===== src/rtl/cmd_frame_decoder_pkg.sv =====
// Shared types and constants for the host command frame decoder.
//   state_t      : frame assembly state (IDLE, PAYLOAD, HOLD)
//   LONG_CMD_BIT : opcode bit that selects a long (payload-carrying) command
//   CMD_*        : known opcode values, decoded downstream only
package cmd_decoder_pkg;

  typedef enum logic [1:0] {
    IDLE,
    PAYLOAD,
    HOLD
  } state_t;

  localparam int unsigned LONG_CMD_BIT = 7;

  localparam logic [7:0] CMD_RESET    = 8'h00;
  localparam logic [7:0] CMD_RUN      = 8'h01;
  localparam logic [7:0] CMD_ID       = 8'h02;
  localparam logic [7:0] CMD_SET_DIV  = 8'h80;
  localparam logic [7:0] CMD_SET_CNT  = 8'h81;
  localparam logic [7:0] CMD_SET_MASK = 8'hC0;

endpackage


===== src/rtl/cmd_frame_decoder_if.sv =====
// Byte-stream input and command-output handshake of the frame decoder.
//   byte_in_valid/byte_in : one-cycle byte strobe from the UART receiver
//   cmd_valid/cmd_ready   : held-command handshake towards the register file
//   opcode/command/cmd_long : fields of the held command
//   err_timeout/err_overrun : one-cycle error pulses
// slave  : decoder side
// master : byte source / command consumer side
interface cmd_frame_decoder_if #(
  parameter int unsigned PAYLOAD_BYTES = 4
);

  logic                         byte_in_valid;
  logic [7:0]                   byte_in;
  logic                         cmd_valid;
  logic                         cmd_ready;
  logic [7:0]                   opcode;
  logic [8*PAYLOAD_BYTES-1:0]   command;
  logic                         cmd_long;
  logic                         err_timeout;
  logic                         err_overrun;

  modport slave (
    input  byte_in_valid, byte_in, cmd_ready,
    output cmd_valid, opcode, command, cmd_long, err_timeout, err_overrun
  );

  modport master (
    output byte_in_valid, byte_in, cmd_ready,
    input  cmd_valid, opcode, command, cmd_long, err_timeout, err_overrun
  );

endinterface


===== src/rtl/cmd_frame_decoder_timeout.sv =====
// Inter-byte timeout counter for the frame decoder.
//   clock, reset : system clock, asynchronous active-low reset
//   clear        : restart the count at zero
//   enable       : count one idle clock
//   expired      : combinational, high on the idle clock that reaches the limit
// TIMEOUT_CYCLES = 0 disables expiry entirely. The counter saturates.
module cmd_timeout_timer #(
  parameter int unsigned TIMEOUT_CYCLES = 1000000
) (
  input  logic clock,
  input  logic reset,
  input  logic clear,
  input  logic enable,
  output logic expired
);

  localparam int unsigned TW = (TIMEOUT_CYCLES == 0) ? 1 : $clog2(TIMEOUT_CYCLES + 1);

  logic [TW-1:0] timer_q;
  logic [TW-1:0] timer_d;

  always_comb begin
    timer_d = timer_q;
    if (clear) begin
      timer_d = '0;
    end else if (enable && (timer_q != '1)) begin
      timer_d = timer_q + 1'b1;
    end
  end

  always_ff @(posedge clock or negedge reset) begin
    if (!reset) begin
      timer_q <= '0;
    end else begin
      timer_q <= timer_d;
    end
  end

  generate
    if (TIMEOUT_CYCLES == 0) begin : g_never
      assign expired = 1'b0;
    end else begin : g_limit
      assign expired = enable && (timer_q == TW'(TIMEOUT_CYCLES - 1));
    end
  endgenerate

endmodule


===== src/rtl/cmd_frame_decoder.sv =====
// Assembles the host UART byte stream into commands: one opcode byte, then
// PAYLOAD_BYTES payload bytes when opcode[7] is set, none otherwise.
//   clock, reset : system clock, asynchronous active-low reset
//   bus          : byte input strobe, held-command handshake and error pulses
// Parameters:
//   PAYLOAD_BYTES  : payload bytes per long command (1..8)
//   BIG_ENDIAN     : 0 puts the first payload byte in command[7:0], 1 in the top byte
//   TIMEOUT_CYCLES : idle clocks allowed between payload bytes, 0 disables
module cmd_frame_decoder
  import cmd_decoder_pkg::*;
#(
  parameter int unsigned PAYLOAD_BYTES  = 4,
  parameter bit          BIG_ENDIAN     = 1'b0,
  parameter int unsigned TIMEOUT_CYCLES = 1000000
) (
  input  logic                 clock,
  input  logic                 reset,
  cmd_frame_decoder_if.slave   bus
);

  localparam int unsigned CW    = 8 * PAYLOAD_BYTES;
  localparam int unsigned CNT_W = $clog2(PAYLOAD_BYTES + 1);

  state_t            state_q, state_d;
  logic [CNT_W-1:0]  byte_cnt_q, byte_cnt_d;
  logic [7:0]        opcode_q, opcode_d;
  logic [CW-1:0]     command_q, command_d;
  logic              cmd_long_q, cmd_long_d;
  logic              err_timeout_q, err_timeout_d;
  logic              err_overrun_q, err_overrun_d;

  logic              take_opcode;
  logic              timer_clear;
  logic              timer_enable;
  logic              timer_expired;

  // A byte in the same cycle as expiry keeps the timer from counting, so the
  // byte always wins over the timeout.
  assign timer_clear  = (state_q != PAYLOAD) || bus.byte_in_valid;
  assign timer_enable = (state_q == PAYLOAD) && !bus.byte_in_valid;

  cmd_timeout_timer #(
    .TIMEOUT_CYCLES(TIMEOUT_CYCLES)
  ) u_timer (
    .clock   (clock),
    .reset   (reset),
    .clear   (timer_clear),
    .enable  (timer_enable),
    .expired (timer_expired)
  );

  always_comb begin
    state_d       = state_q;
    byte_cnt_d    = byte_cnt_q;
    opcode_d      = opcode_q;
    command_d     = command_q;
    cmd_long_d    = cmd_long_q;
    err_timeout_d = 1'b0;
    err_overrun_d = 1'b0;
    take_opcode   = 1'b0;

    unique case (state_q)
      IDLE: begin
        take_opcode = bus.byte_in_valid;
      end

      PAYLOAD: begin
        if (bus.byte_in_valid) begin
          for (int unsigned i = 0; i < PAYLOAD_BYTES; i++) begin
            if (byte_cnt_q == CNT_W'(i)) begin
              command_d[8*(BIG_ENDIAN ? (PAYLOAD_BYTES - 1 - i) : i) +: 8] = bus.byte_in;
            end
          end
          byte_cnt_d = byte_cnt_q + 1'b1;
          if (byte_cnt_q == CNT_W'(PAYLOAD_BYTES - 1)) begin
            state_d = HOLD;
          end
        end else if (timer_expired) begin
          state_d       = IDLE;
          err_timeout_d = 1'b1;
          opcode_d      = '0;
          command_d     = '0;
          cmd_long_d    = 1'b0;
        end
      end

      HOLD: begin
        // Handshake and a new byte in one cycle: the byte is decoded exactly as
        // it would be in IDLE, so a short opcode lands straight back in HOLD.
        if (bus.cmd_ready) begin
          state_d     = IDLE;
          take_opcode = bus.byte_in_valid;
        end else if (bus.byte_in_valid) begin
          err_overrun_d = 1'b1;
        end
      end

      default: begin
        state_d = IDLE;
      end
    endcase

    if (take_opcode) begin
      opcode_d   = bus.byte_in;
      command_d  = '0;
      cmd_long_d = bus.byte_in[LONG_CMD_BIT];
      byte_cnt_d = '0;
      state_d    = bus.byte_in[LONG_CMD_BIT] ? PAYLOAD : HOLD;
    end
  end

  always_ff @(posedge clock or negedge reset) begin
    if (!reset) begin
      state_q       <= IDLE;
      byte_cnt_q    <= '0;
      opcode_q      <= '0;
      command_q     <= '0;
      cmd_long_q    <= 1'b0;
      err_timeout_q <= 1'b0;
      err_overrun_q <= 1'b0;
    end else begin
      state_q       <= state_d;
      byte_cnt_q    <= byte_cnt_d;
      opcode_q      <= opcode_d;
      command_q     <= command_d;
      cmd_long_q    <= cmd_long_d;
      err_timeout_q <= err_timeout_d;
      err_overrun_q <= err_overrun_d;
    end
  end

  assign bus.cmd_valid   = (state_q == HOLD);
  assign bus.opcode      = opcode_q;
  assign bus.command     = command_q;
  assign bus.cmd_long    = cmd_long_q;
  assign bus.err_timeout = err_timeout_q;
  assign bus.err_overrun = err_overrun_q;

endmodule


===== src/flat_wrapper.sv =====
// flat-port wrapper written by rule: the top's interface ports become plain ports
module cmd_frame_decoder_flat import cmd_decoder_pkg::*;
#(
  parameter int unsigned PAYLOAD_BYTES  = 4,
  parameter bit          BIG_ENDIAN     = 1'b0,
  parameter int unsigned TIMEOUT_CYCLES = 1000000
)
  (clock, reset, bus_byte_in_valid, bus_byte_in, bus_cmd_ready, bus_cmd_valid, bus_opcode, bus_command, bus_cmd_long, bus_err_timeout, bus_err_overrun);
  cmd_frame_decoder_if #(.PAYLOAD_BYTES(PAYLOAD_BYTES)) bus_i ();
  input  logic clock;
  input  logic reset;
  input wire logic [$bits(bus_i.byte_in_valid)-1:0] bus_byte_in_valid;
  input wire logic [$bits(bus_i.byte_in)-1:0] bus_byte_in;
  input wire logic [$bits(bus_i.cmd_ready)-1:0] bus_cmd_ready;
  output wire logic [$bits(bus_i.cmd_valid)-1:0] bus_cmd_valid;
  output wire logic [$bits(bus_i.opcode)-1:0] bus_opcode;
  output wire logic [$bits(bus_i.command)-1:0] bus_command;
  output wire logic [$bits(bus_i.cmd_long)-1:0] bus_cmd_long;
  output wire logic [$bits(bus_i.err_timeout)-1:0] bus_err_timeout;
  output wire logic [$bits(bus_i.err_overrun)-1:0] bus_err_overrun;
  assign bus_i.byte_in_valid = bus_byte_in_valid;
  assign bus_i.byte_in = bus_byte_in;
  assign bus_i.cmd_ready = bus_cmd_ready;
  assign bus_cmd_valid = bus_i.cmd_valid;
  assign bus_opcode = bus_i.opcode;
  assign bus_command = bus_i.command;
  assign bus_cmd_long = bus_i.cmd_long;
  assign bus_err_timeout = bus_i.err_timeout;
  assign bus_err_overrun = bus_i.err_overrun;
  cmd_frame_decoder #(.PAYLOAD_BYTES(PAYLOAD_BYTES), .BIG_ENDIAN(BIG_ENDIAN), .TIMEOUT_CYCLES(TIMEOUT_CYCLES)) u_core (.clock(clock), .reset(reset), .bus(bus_i));
endmodule

===== config.mk =====
export PLATFORM = asap7
export DESIGN_NAME = cmd_frame_decoder_flat
export DESIGN_NICKNAME = d
export VERILOG_FILES = /design/src/rtl/cmd_frame_decoder_pkg.sv /design/src/rtl/cmd_frame_decoder_if.sv /design/src/rtl/cmd_frame_decoder_timeout.sv /design/src/rtl/cmd_frame_decoder.sv /design/src/flat_wrapper.sv
export SDC_FILE = /design/constraint.sdc
export NUM_CORES = 1
export LEC_CHECK = 0
export BUFFER_PORTS_ARGS = -buffer_cell BUFx3_ASAP7_75t_R
export CAP_MARGIN = 5
export CELL_PAD_IN_SITES_DETAIL_PLACEMENT = 1
export CELL_PAD_IN_SITES_GLOBAL_PLACEMENT = 2
export CORE_MARGIN = 0.5
export CORE_UTILIZATION = 35
export CORNER = TC
export DETAILED_ROUTE_END_ITERATION = 6
export PLACE_DENSITY = 0.77
export SLEW_MARGIN = 5
export SYNTH_ARGS = -nofsm -noshare
export SYNTH_HDL_FRONTEND = slang
export SYNTH_SLANG_ARGS = --single-unit

===== constraint.sdc =====
# times in ps, capacitances in fF
create_clock -name clock -period 290 [get_ports clock]
set_input_delay 58 -clock clock [delete_from_list [all_inputs] [get_ports clock]]
set_output_delay 58 -clock clock [all_outputs]
set_load 5 [all_outputs]

* Word level (Yosys, flattened, before mapping) *
Cells that the tools add are included.

word-level totals
  flip-flop bits (word level) = 68
  input port bits = 12
  output and inout bits = 44
  word-level logic and storage cells = 85

cells by class
  add/subtract/negate cells = 2
  eq/ne operators = 17
  muxes and demuxes = 36
  reduce and logical (&&, ||, !) cells = 19

operator list
  cell                                                    number
  two-way mux 32 bit                                      4
  two-way mux 8 bit                                       8
  two-way mux 20 bit                                      2
  adder 20 x 1 -> 20 bit (second input constant)          1
  == test 20 bit (second input constant)                  1
  inequality test 20 bit (second input constant)          1
  AND reduction 3 bit                                     5
  two-way mux 2 bit                                       6
  inequality test 3 x 1 -> 1 bit (second input constant)  4
  two-way mux 1 bit                                       11
  two-way mux 3 bit                                       3
  nonzero test 2 bit                                      4
  == test 3 x 2 -> 1 bit (second input constant)          2
  inequality test 2 x 1 -> 1 bit (second input constant)  3
  case mux 2 bit (3 select lines)                         1
  inequality test 4 x 2 -> 1 bit (second input constant)  1
  inequality test 4 x 3 -> 1 bit (second input constant)  1
  AND reduction 4 bit                                     1
  adder 3 x 1 -> 3 bit (second input constant)            1
  == test 3 x 1 -> 1 bit (second input constant)          1
  logical AND 1 bit                                       3
  logical NOT 3 bit                                       1
  inequality test 3 x 2 -> 1 bit (second input constant)  1
  nonzero test 3 bit                                      1
  7 further kinds                                         7

* Longest topological paths before layout *
Gate-level depths: netlist (run 1).

  depth in word-level cells = 7
  gate-level depth with buffers = 7

* Hierarchy *
A second synthesis (run 1) with hierarchy kept.

second synthesis, totals
  cell total of the unflattened synthesis = 384
  area, all modules = 55.185 µm²

by module, submodules not included
  module             times used  cells each  area each (µm²)
  cmd_frame_decoder  1           274         38.550
  cmd_timeout_timer  1           110         16.636

* Worst setup path before layout (run 1) *
Ideal clock, no wire load.

  kind = register -> register
  from = register u_core.u_timer.timer_q[0]
  to = register u_core.u_timer.timer_q[16]
  setup time = 18.8 ps
  data arrival time = 278.2 ps
  slack = -7.0 ps
  cell stages (with the launch flop) = 7
  period minus slack after synthesis = 297.0 ps
  path through = DFFASRHQNx1 -> OR4x2 -> OR3x2 -> BUFx6f -> OR3x1 -> XOR2x2 -> AND2x2

between the ends
  cells in the longest elaborated chain, start to end = 3

RTL lines
  what                                                                     RTL line                                                          RTL
  start, declared                                                          cmd_frame_decoder_timeout.sv:19                                   logic [TW-1:0] timer_q;
  start signal, assigned                                                   cmd_frame_decoder_timeout.sv:35                                   timer_q <= timer_d;
  adder 20 x 1 -> 20 bit / inequality test 20 bit (equally long branches)  cmd_frame_decoder_timeout.sv:27, cmd_frame_decoder_timeout.sv:26
  two-way mux 20 bit / logical AND 1 bit (equally long branches)           cmd_frame_decoder_timeout.sv:26                                   end else if (enable && (timer_q != '1)) begin
  two-way mux 20 bit / nonzero test 2 bit (equally long branches)          --

Parallel ways exist; a longest one is shown, timed or not. The select of a mux whose other input is x is not followed.
A chain may end at the register's enable or synchronous reset.

* Final worst setup path (run 1) *
  from = register u_core.u_timer.timer_q[2]
  to = register u_core.u_timer.timer_q[14]

The elaborated chain is that of the path after synthesis.

==> reports/results.ini, run 1 <==
[clocking]
cts-root-buf = BUFx4
cts_tree = done
ctsHtreeMaxLevel = 3
clkLatencyLatePin_ps = 63
cts.sinks = 67
clk_path_buf_depth = 2
cts_made_buffers = 9
ctsHoldBuffers = 0
path_clk_slew_ps = 22

[sta]
rsz0062_at_grt = yes
fin_worst_skew_ps = 4.17
fin_crit_sh_pct = 97.3
clock.fmax_mhz = 3540
setup_viol = 0
hold_ws_ps = 17.5
relSlewSlack_pct = 34.8
slew_viol_final = 0
worstMarginPinSlew_ps = 209
finalCriticalPeriod_ps = 282
finalHoldViolCount = 0

[setup_path]
cp_max_fo = 9
worstSetupPathType = flip-flop to flip-flop
path_delay_family = simple AND/OR/NAND/NOR gates
arrival_ps = 328
crit_path_end_kind = flip-flop
path_cells = OR4x2 -> OR3x2 -> BUFx6f -> OR4x1 -> XNOR2x1 -> AO21x1
r2r_cells = 6
cp.required_ps = 336
reg2reg_slack_ps = 8
reg2reg_to = u_core.u_timer.timer_q[14]$_DFFE_PN0P_
rr_startpoint = u_core.u_timer.timer_q[2]$_DFFE_PN0P_
max_stage_delay_ps = 63
crit_buf_inv = 1
cp-start-kind = flip-flop
crit_slowest_cell = DFFASRHQNx1

[placed_design]
hpwl_um = 751
port-buffer-count = 55
place_congestion = 0.522

[global_route]
grt_overflow = 0
grt_max_degree = 68
grtUsageTotal_pct = 8.19
first_global_vias = 3400
grt_pass1_wl_mm = 1.68

[finish]
seq_area_um2 = 25.4
multi_input_area_um2 = 20.2
nets = 488
layout-drive-gt1-share_pct = 29.5
mostFrequentLayoutCells = BUFx3 (85), DFFASRHQNx1 (67), TIEHIx1 (67)
nFillCells = 902
n_antenna_cell = 0
layout_commonest_cell = BUFx3
syn_to_final_growth_pct = 28.6

[pwr]
total_power_mw = 0.796
p_leak_nw = 49.8
powerDensity_mw_per_mm2 = 12600
peakVddDrop_mv = 3.11

[synthesis]
yosysTopAreaCell = DFFASRHQNx1
syn_avg_cell_area_um2 = 0.151
ys_seq_area_share_pct = 51.6
synth.distinct_cells = 34
synth.area.top_cells = DFFASRHQNx1 (52%), OAI21x1 (9.0%), INVx1 (4.5%)
synth_seq_cells = 67
yosysTopAreaCellShare_pct = 51.6
yosysWarnings = 1
postSynthCellCount = 325
syn_area_um2 = 49.2

[route]
drt_iter0_markers = 101
routed_wl_mm = 1.03
wl_m2_um = 414
drc_errors = 0
via_per_inst = 6.23
via_count = 3534
ant_nets = 0
drtPass1Iterations = 3
wl_per_cell_um = 1.82
wl_m4_um = 63
wl_m3_um = 517

[floorplanning]
fp.dieH_um = 12.9
fp-row-count = 43
dieArea_um2 = 165
core-area_um2 = 137
initial_core_util_pct = 36.0
die_x_um = 12.9
ios = 56

[hold_path]
worstHoldStart = bus_cmd_ready
hold_path_class = input pin to flip-flop
hold_path_depth = 3
whs_endpoint = u_core.bus.err_overrun$_DFF_PN0_

[status]
outcome = finished, final reports clean

[job]
drv_cap = 0

routing by layer:
layer  global-route usage, %  part of all wire [%]  up-vias
M4                      2.17                   6.1       43
M5                      3.49                   3.6        0
M2                      18.4                    40     2021
M7                         0                     0        -
M1                         -                     -     1338
M3                      16.2                    50      132
M6                         0                     0        0
area by class of cell:
type,count,area share (%)
flip-flops and latches,67,40.1
multi-input cells,191,32.0
repair buffers,89,12.6
tie cells,67,4.63
well taps,86,3.96
inverters,51,3.53
clock buffers,14,2.93
clock inverters,2,0.254
cells by family after synthesis:
kind of cell	synth area share, %
AND/OR/NAND/NOR	19.4
AO/OA/AOI/OAI	20.7
flip-flops	51.6
buffers and inverters	7.17
XOR/XNOR	1.01
other	0.0889
flip-flops by register name, summed over array words and instances, names as in the netlist:
name                    count
u_core.bus.command         32
u_core.u_timer.timer_q     20
u_core.bus.opcode           8
u_core.byte_cnt_q           3
u_core.state_q              2
u_core.bus.err_overrun      1
u_core.bus.err_timeout      1
worst min-delay path: cells and delay by family:
kind,cells,cell delay (ps)
buffers and inverters,2,23
AND/OR/NAND/NOR,1,15
per-stage QoR:
| stage | util [%] | setup TNS [ps] | cells | area [um^2] | setup WS [ps] |
|---|---|---|---|---|---|
| 2_1_floorplan | - | -6.99 | 391 | 52.1 | -6.99 |
| 3_3_place_gp | 44.5 | 0 | 546 | 60.8 | 13.3 |
| 3_5_place_dp | 44.5 | 0 | 546 | 60.8 | 8.34 |
| 4_1_cts | 45.9 | 0 | 562 | 62.8 | 3.89 |
| 5_1_grt | 46.3 | -0.0175 | 567 | 63.3 | -0.0175 |
| 6_report | 46.3 | 0 | 567 | 63.3 | 7.88 |
timing repair:
item	CTS	global route
setup endpoints to repair	0	6
endpoints found under the hold margin	0	0
resized for setup	0	2
setup buffers	0	5
where the power goes:
group          leakage [nW]  total [mW]  switching, mW  internal, mW
clock                  2.58       0.222         0.0999         0.122
sequential             9.97       0.283         0.0318         0.251
combinational          37.2       0.292          0.181         0.111
total                  49.8       0.796          0.312         0.483
worst max path at each step:
| stage | end | startpoint | slack (ps) | cells past startpoint |
|---|---|---|---|---|
| floorplan | u_core.u_timer.timer_q[16]$_DFFE_PN0P_ | u_core.u_timer.timer_q[0]$_DFFE_PN0P_ | -7 | 6 |
| global placement | u_core.u_timer.timer_q[1]$_DFFE_PN0P_ | u_core.u_timer.timer_q[0]$_DFFE_PN0P_ | 13 | 7 |
| detailed placement | u_core.u_timer.timer_q[12]$_DFFE_PN0P_ | u_core.u_timer.timer_q[2]$_DFFE_PN0P_ | 8 | 7 |
| CTS | u_core.u_timer.timer_q[12]$_DFFE_PN0P_ | u_core.u_timer.timer_q[2]$_DFFE_PN0P_ | 4 | 7 |
| global route | u_core.u_timer.timer_q[14]$_DFFE_PN0P_ | u_core.u_timer.timer_q[3]$_DFFE_PN0P_ | -0.02 | 6 |
| finish | u_core.u_timer.timer_q[14]$_DFFE_PN0P_ | u_core.u_timer.timer_q[2]$_DFFE_PN0P_ | 8 | 6 |
cells in the mapped netlist, drive strengths merged:
| master | instances |
|---|---|
| DFFASRHQN | 67 |
| INV | 51 |
| OAI21 | 38 |
| NAND2 | 25 |
| OR3 | 16 |
| AND3 | 15 |
| BUF | 15 |
| NOR2 | 12 |
| AO22 | 9 |
| AND2 | 8 |
| AO21 | 8 |
| AO32 | 8 |
| OR4 | 8 |
| OA21 | 7 |
| AND4 | 6 |
| OA211 | 6 |
| OR2 | 6 |
| AOI21 | 5 |
| AO31 | 2 |
| NOR3 | 2 |
| OAI22 | 2 |
| OR5 | 2 |
| XOR2 | 2 |
| AND5 | 1 |
| AOI211 | 1 |
| NAND3 | 1 |
| TIEHI | 1 |
| XNOR2 | 1 |
Note: power is estimated with default switching activity, not from simulation.
==> inputs of run 2 (changes only) <==
--- a/config.mk
+++ b/config.mk
@@ -10,10 +10,10 @@
 export CELL_PAD_IN_SITES_DETAIL_PLACEMENT = 1
 export CELL_PAD_IN_SITES_GLOBAL_PLACEMENT = 2
 export CORE_MARGIN = 0.5
-export CORE_UTILIZATION = 35
+export CORE_UTILIZATION = 39
 export CORNER = TC
 export DETAILED_ROUTE_END_ITERATION = 6
-export PLACE_DENSITY = 0.77
+export PLACE_DENSITY = 0.81
 export SLEW_MARGIN = 5
 export SYNTH_ARGS = -nofsm -noshare
 export SYNTH_HDL_FRONTEND = slang
==> constraint.sdc (replaced) <==
# times in ps, capacitances in fF
create_clock -name clock -period 286 [get_ports clock]
set_input_delay 57.2 -clock clock [delete_from_list [all_inputs] [get_ports clock]]
set_output_delay 57.2 -clock clock [all_outputs]
set_load 5 [all_outputs]
==> reports/results.ini, run 2 (synthesis results as in run 1) <==
[sta]
finalHoldViolCount = 0  ; unchanged
setup_viol = 0  ; unchanged
finalCriticalPeriod_ps = 283  ; +0.449 ps
worstMarginPinSlew_ps = 83.8  ; -125 ps
relSlewSlack_pct = 73.8  ; +39 points
fin_crit_sh_pct = 98.8  ; +1.5 points
clock.fmax_mhz = 3540  ; -0.16%
slew_viol_final = 0  ; unchanged
rsz0062_at_grt = yes
fin_worst_skew_ps = 4.57  ; +0.403 ps

[placed_design]
hpwl_um = 775  ; +3.3%
post_dp_cell_area_um2 = 60.9  ; +0.24%
placed_cells = 545  ; -0.18%
port-buffer-count = 55  ; unchanged
place_congestion = 0.544  ; +4.2%

[clocking]
clk_path_buf_depth = 2  ; unchanged
cts.sinks = 67  ; unchanged
clkLatencyLatePin_ps = 63  ; about the same
ctsHtreeMaxLevel = 3  ; unchanged
cts_made_buffers = 9  ; unchanged
cts_tree = done
cts-root-buf = BUFx4
path_clk_slew_ps = 23  ; about the same

[pwr]
seqPwrFrac_pct = 36.4  ; +0.9 points
total_power_mw = 0.787  ; -1.1%
p_comb_share_pct = 37.7  ; +1.1 points
clockPowerShare_pct = 25.9  ; -1.9 points
p_int_mw = 0.474  ; -2.0%
switchingPower_mw = 0.313  ; +0.33%
peakVddDrop_mv = 7.40  ; +140%
p_leak_nw = 51.4  ; +3.2%
swShare_pct = 39.8  ; +0.56 points
powerDensity_mw_per_mm2 = 12300  ; -2.1%

[finish]
largest_reg_flops = 32  ; unchanged
n_antenna_cell = 0  ; unchanged
syn_to_final_growth_pct = 30.0
layout-drive-gt1-share_pct = 31.1  ; +1.6 points
layout_commonest_cell = BUFx3
final_area_um2 = 63.9  ; +1.1%
nets = 499  ; +2.3%
instances_no_fill = 574  ; +1.2%
mostFrequentLayoutCells = BUFx3 (96), DFFASRHQNx1 (67), TIEHIx1 (67)

[floorplanning]
die_x_um = 12.2  ; -4.9%
core-area_um2 = 124  ; -9.5%
fp-row-count = 41  ; -4.7%
fp.dieH_um = 12.2  ; -4.9%
initial_core_util_pct = 39.8  ; +3.8 points
dieArea_um2 = 150  ; -9.5%
ios = 56  ; unchanged

[route]
via_count = 3540  ; +0.17%
wl_m3_um = 518  ; +0.19%
wl_m2_um = 414  ; unchanged
drt_iter0_markers = 59  ; -42%
drtPass1Iterations = 3  ; unchanged
ant_nets = 0  ; unchanged
wl_m4_um = 69  ; +9.5%
routed_wl_mm = 1.03  ; -0.48%
via_per_inst = 6.17  ; -1.1%
drc_errors = 0  ; unchanged
wl_per_cell_um = 1.79  ; -1.7%

[global_route]
grt_overflow = 0  ; unchanged
grtUsageTotal_pct = 8.79  ; +0.60 points
first_global_vias = 3282  ; -3.5%
grt_max_degree = 33  ; -51%
grt_pass1_wl_mm = 1.66  ; -0.66%

[setup_path]
cp_max_fo = 13  ; +4
worstSetupPathType = flip-flop to flip-flop
crit_path_end_kind = flip-flop
cp-start-kind = flip-flop
rr_startpoint = u_core.u_timer.timer_q[2]$_DFFE_PN0P_
critPathLaunch = u_core.u_timer.timer_q[2]$_DFFE_PN0P_
arrival_ps = 339  ; +11 ps
cp.required_ps = 343  ; +6 ps

[job]
drv_cap = 0  ; unchanged

[status]
outcome = finished, final reports clean

[hold_path]
hold_path_class = input pin to asynchronous set/reset pin

run 2: timing repair:
action / in CTS / in global routing
endpoints found under the setup margin: 5 / 15
setup buffers: 1 / 11
resized for setup: 1 / 2
gates cloned: 0 / 0
endpoints found under the hold margin: 14 / 0
hold buffers: 1 / 0
pin swaps: 1 / 7
run 2: stage by stage:
stage / util (%) / hold WS [ps] / setup TNS (ps) / worst slack [ps]
2_1_floorplan: - / 36.0 / -20.5 / -11.0
3_3_place_gp: 49.2 / 56.4 / 0 / 5.12
3_5_place_dp: 49.2 / 56.9 / 0 / 0.288
4_1_cts: 50.8 / 11.4 / -0.310 / -0.275
5_1_grt: 51.7 / 8.33 / -13.6 / -3.14
6_report: 51.7 / 10.5 / 0 / 3.43
run 2: final timing paths:
check	to	slack [ps]	depth (start not counted)
setup / recovery	u_core.u_timer.timer_q[1]$_DFFE_PN0P_	3	7
hold / removal	u_core.bus.command[16]$_DFFE_PN0P_	11	2
setup reg to reg	u_core.u_timer.timer_q[1]$_DFFE_PN0P_	3	7
hold reg to reg	u_core.bus.command[11]$_DFFE_PN0P_	56	1
max in group asynchronous	u_core.u_timer.timer_q[1]$_DFFE_PN0P_	189	3
min in group clock	u_core.bus.err_overrun$_DFF_PN0_	16	2
run 2: power by group through the flow:
stage / Combinational, mW / Clock [mW] / Sequential (mW)
6_report: 0.297 / 0.204 / 0.286
5_1_grt: 0.312 / 0.218 / 0.290
4_1_cts: 0.300 / 0.207 / 0.287
3_5_place_dp: 0.299 / 0 / 0.293
3_3_place_gp: 0.297 / 0 / 0.292
2_1_floorplan: 0.204 / 0 / 0.288
run 2: layout make-up:
class / instances / area [um^2]
clock buffers: 13 / 1.57
tie cells: 67 / 2.93
repair buffers: 100 / 8.91
inverters: 51 / 2.23
well taps: 82 / 2.39
multi-input cells: 191 / 20.3
flip-flops and latches: 67 / 25.4
fillers: 871 / 59.8
clock inverters: 3 / 0.219
run 2: routing by layer:
layer / GRT usage, % / up-vias / part of all wire, %
M1: - / 1360 / -
M2: 20.4 / 1992 / 40
M3: 17.5 / 151 / 50
M4: 2.68 / 37 / 6.7
M5: 2.71 / 0 / 2.3
M6: 0 / 0 / 0
M7: 0 / - / 0
run 2: critical path: stages, from the launching register on:
cell and delay [ps]:
DFFASRHQNx1 63, OR4x2 49, OR3x2 48, NOR3x1 20, BUFx6f 25, BUFx3 24, OAI21x1 9, OA211x2 35
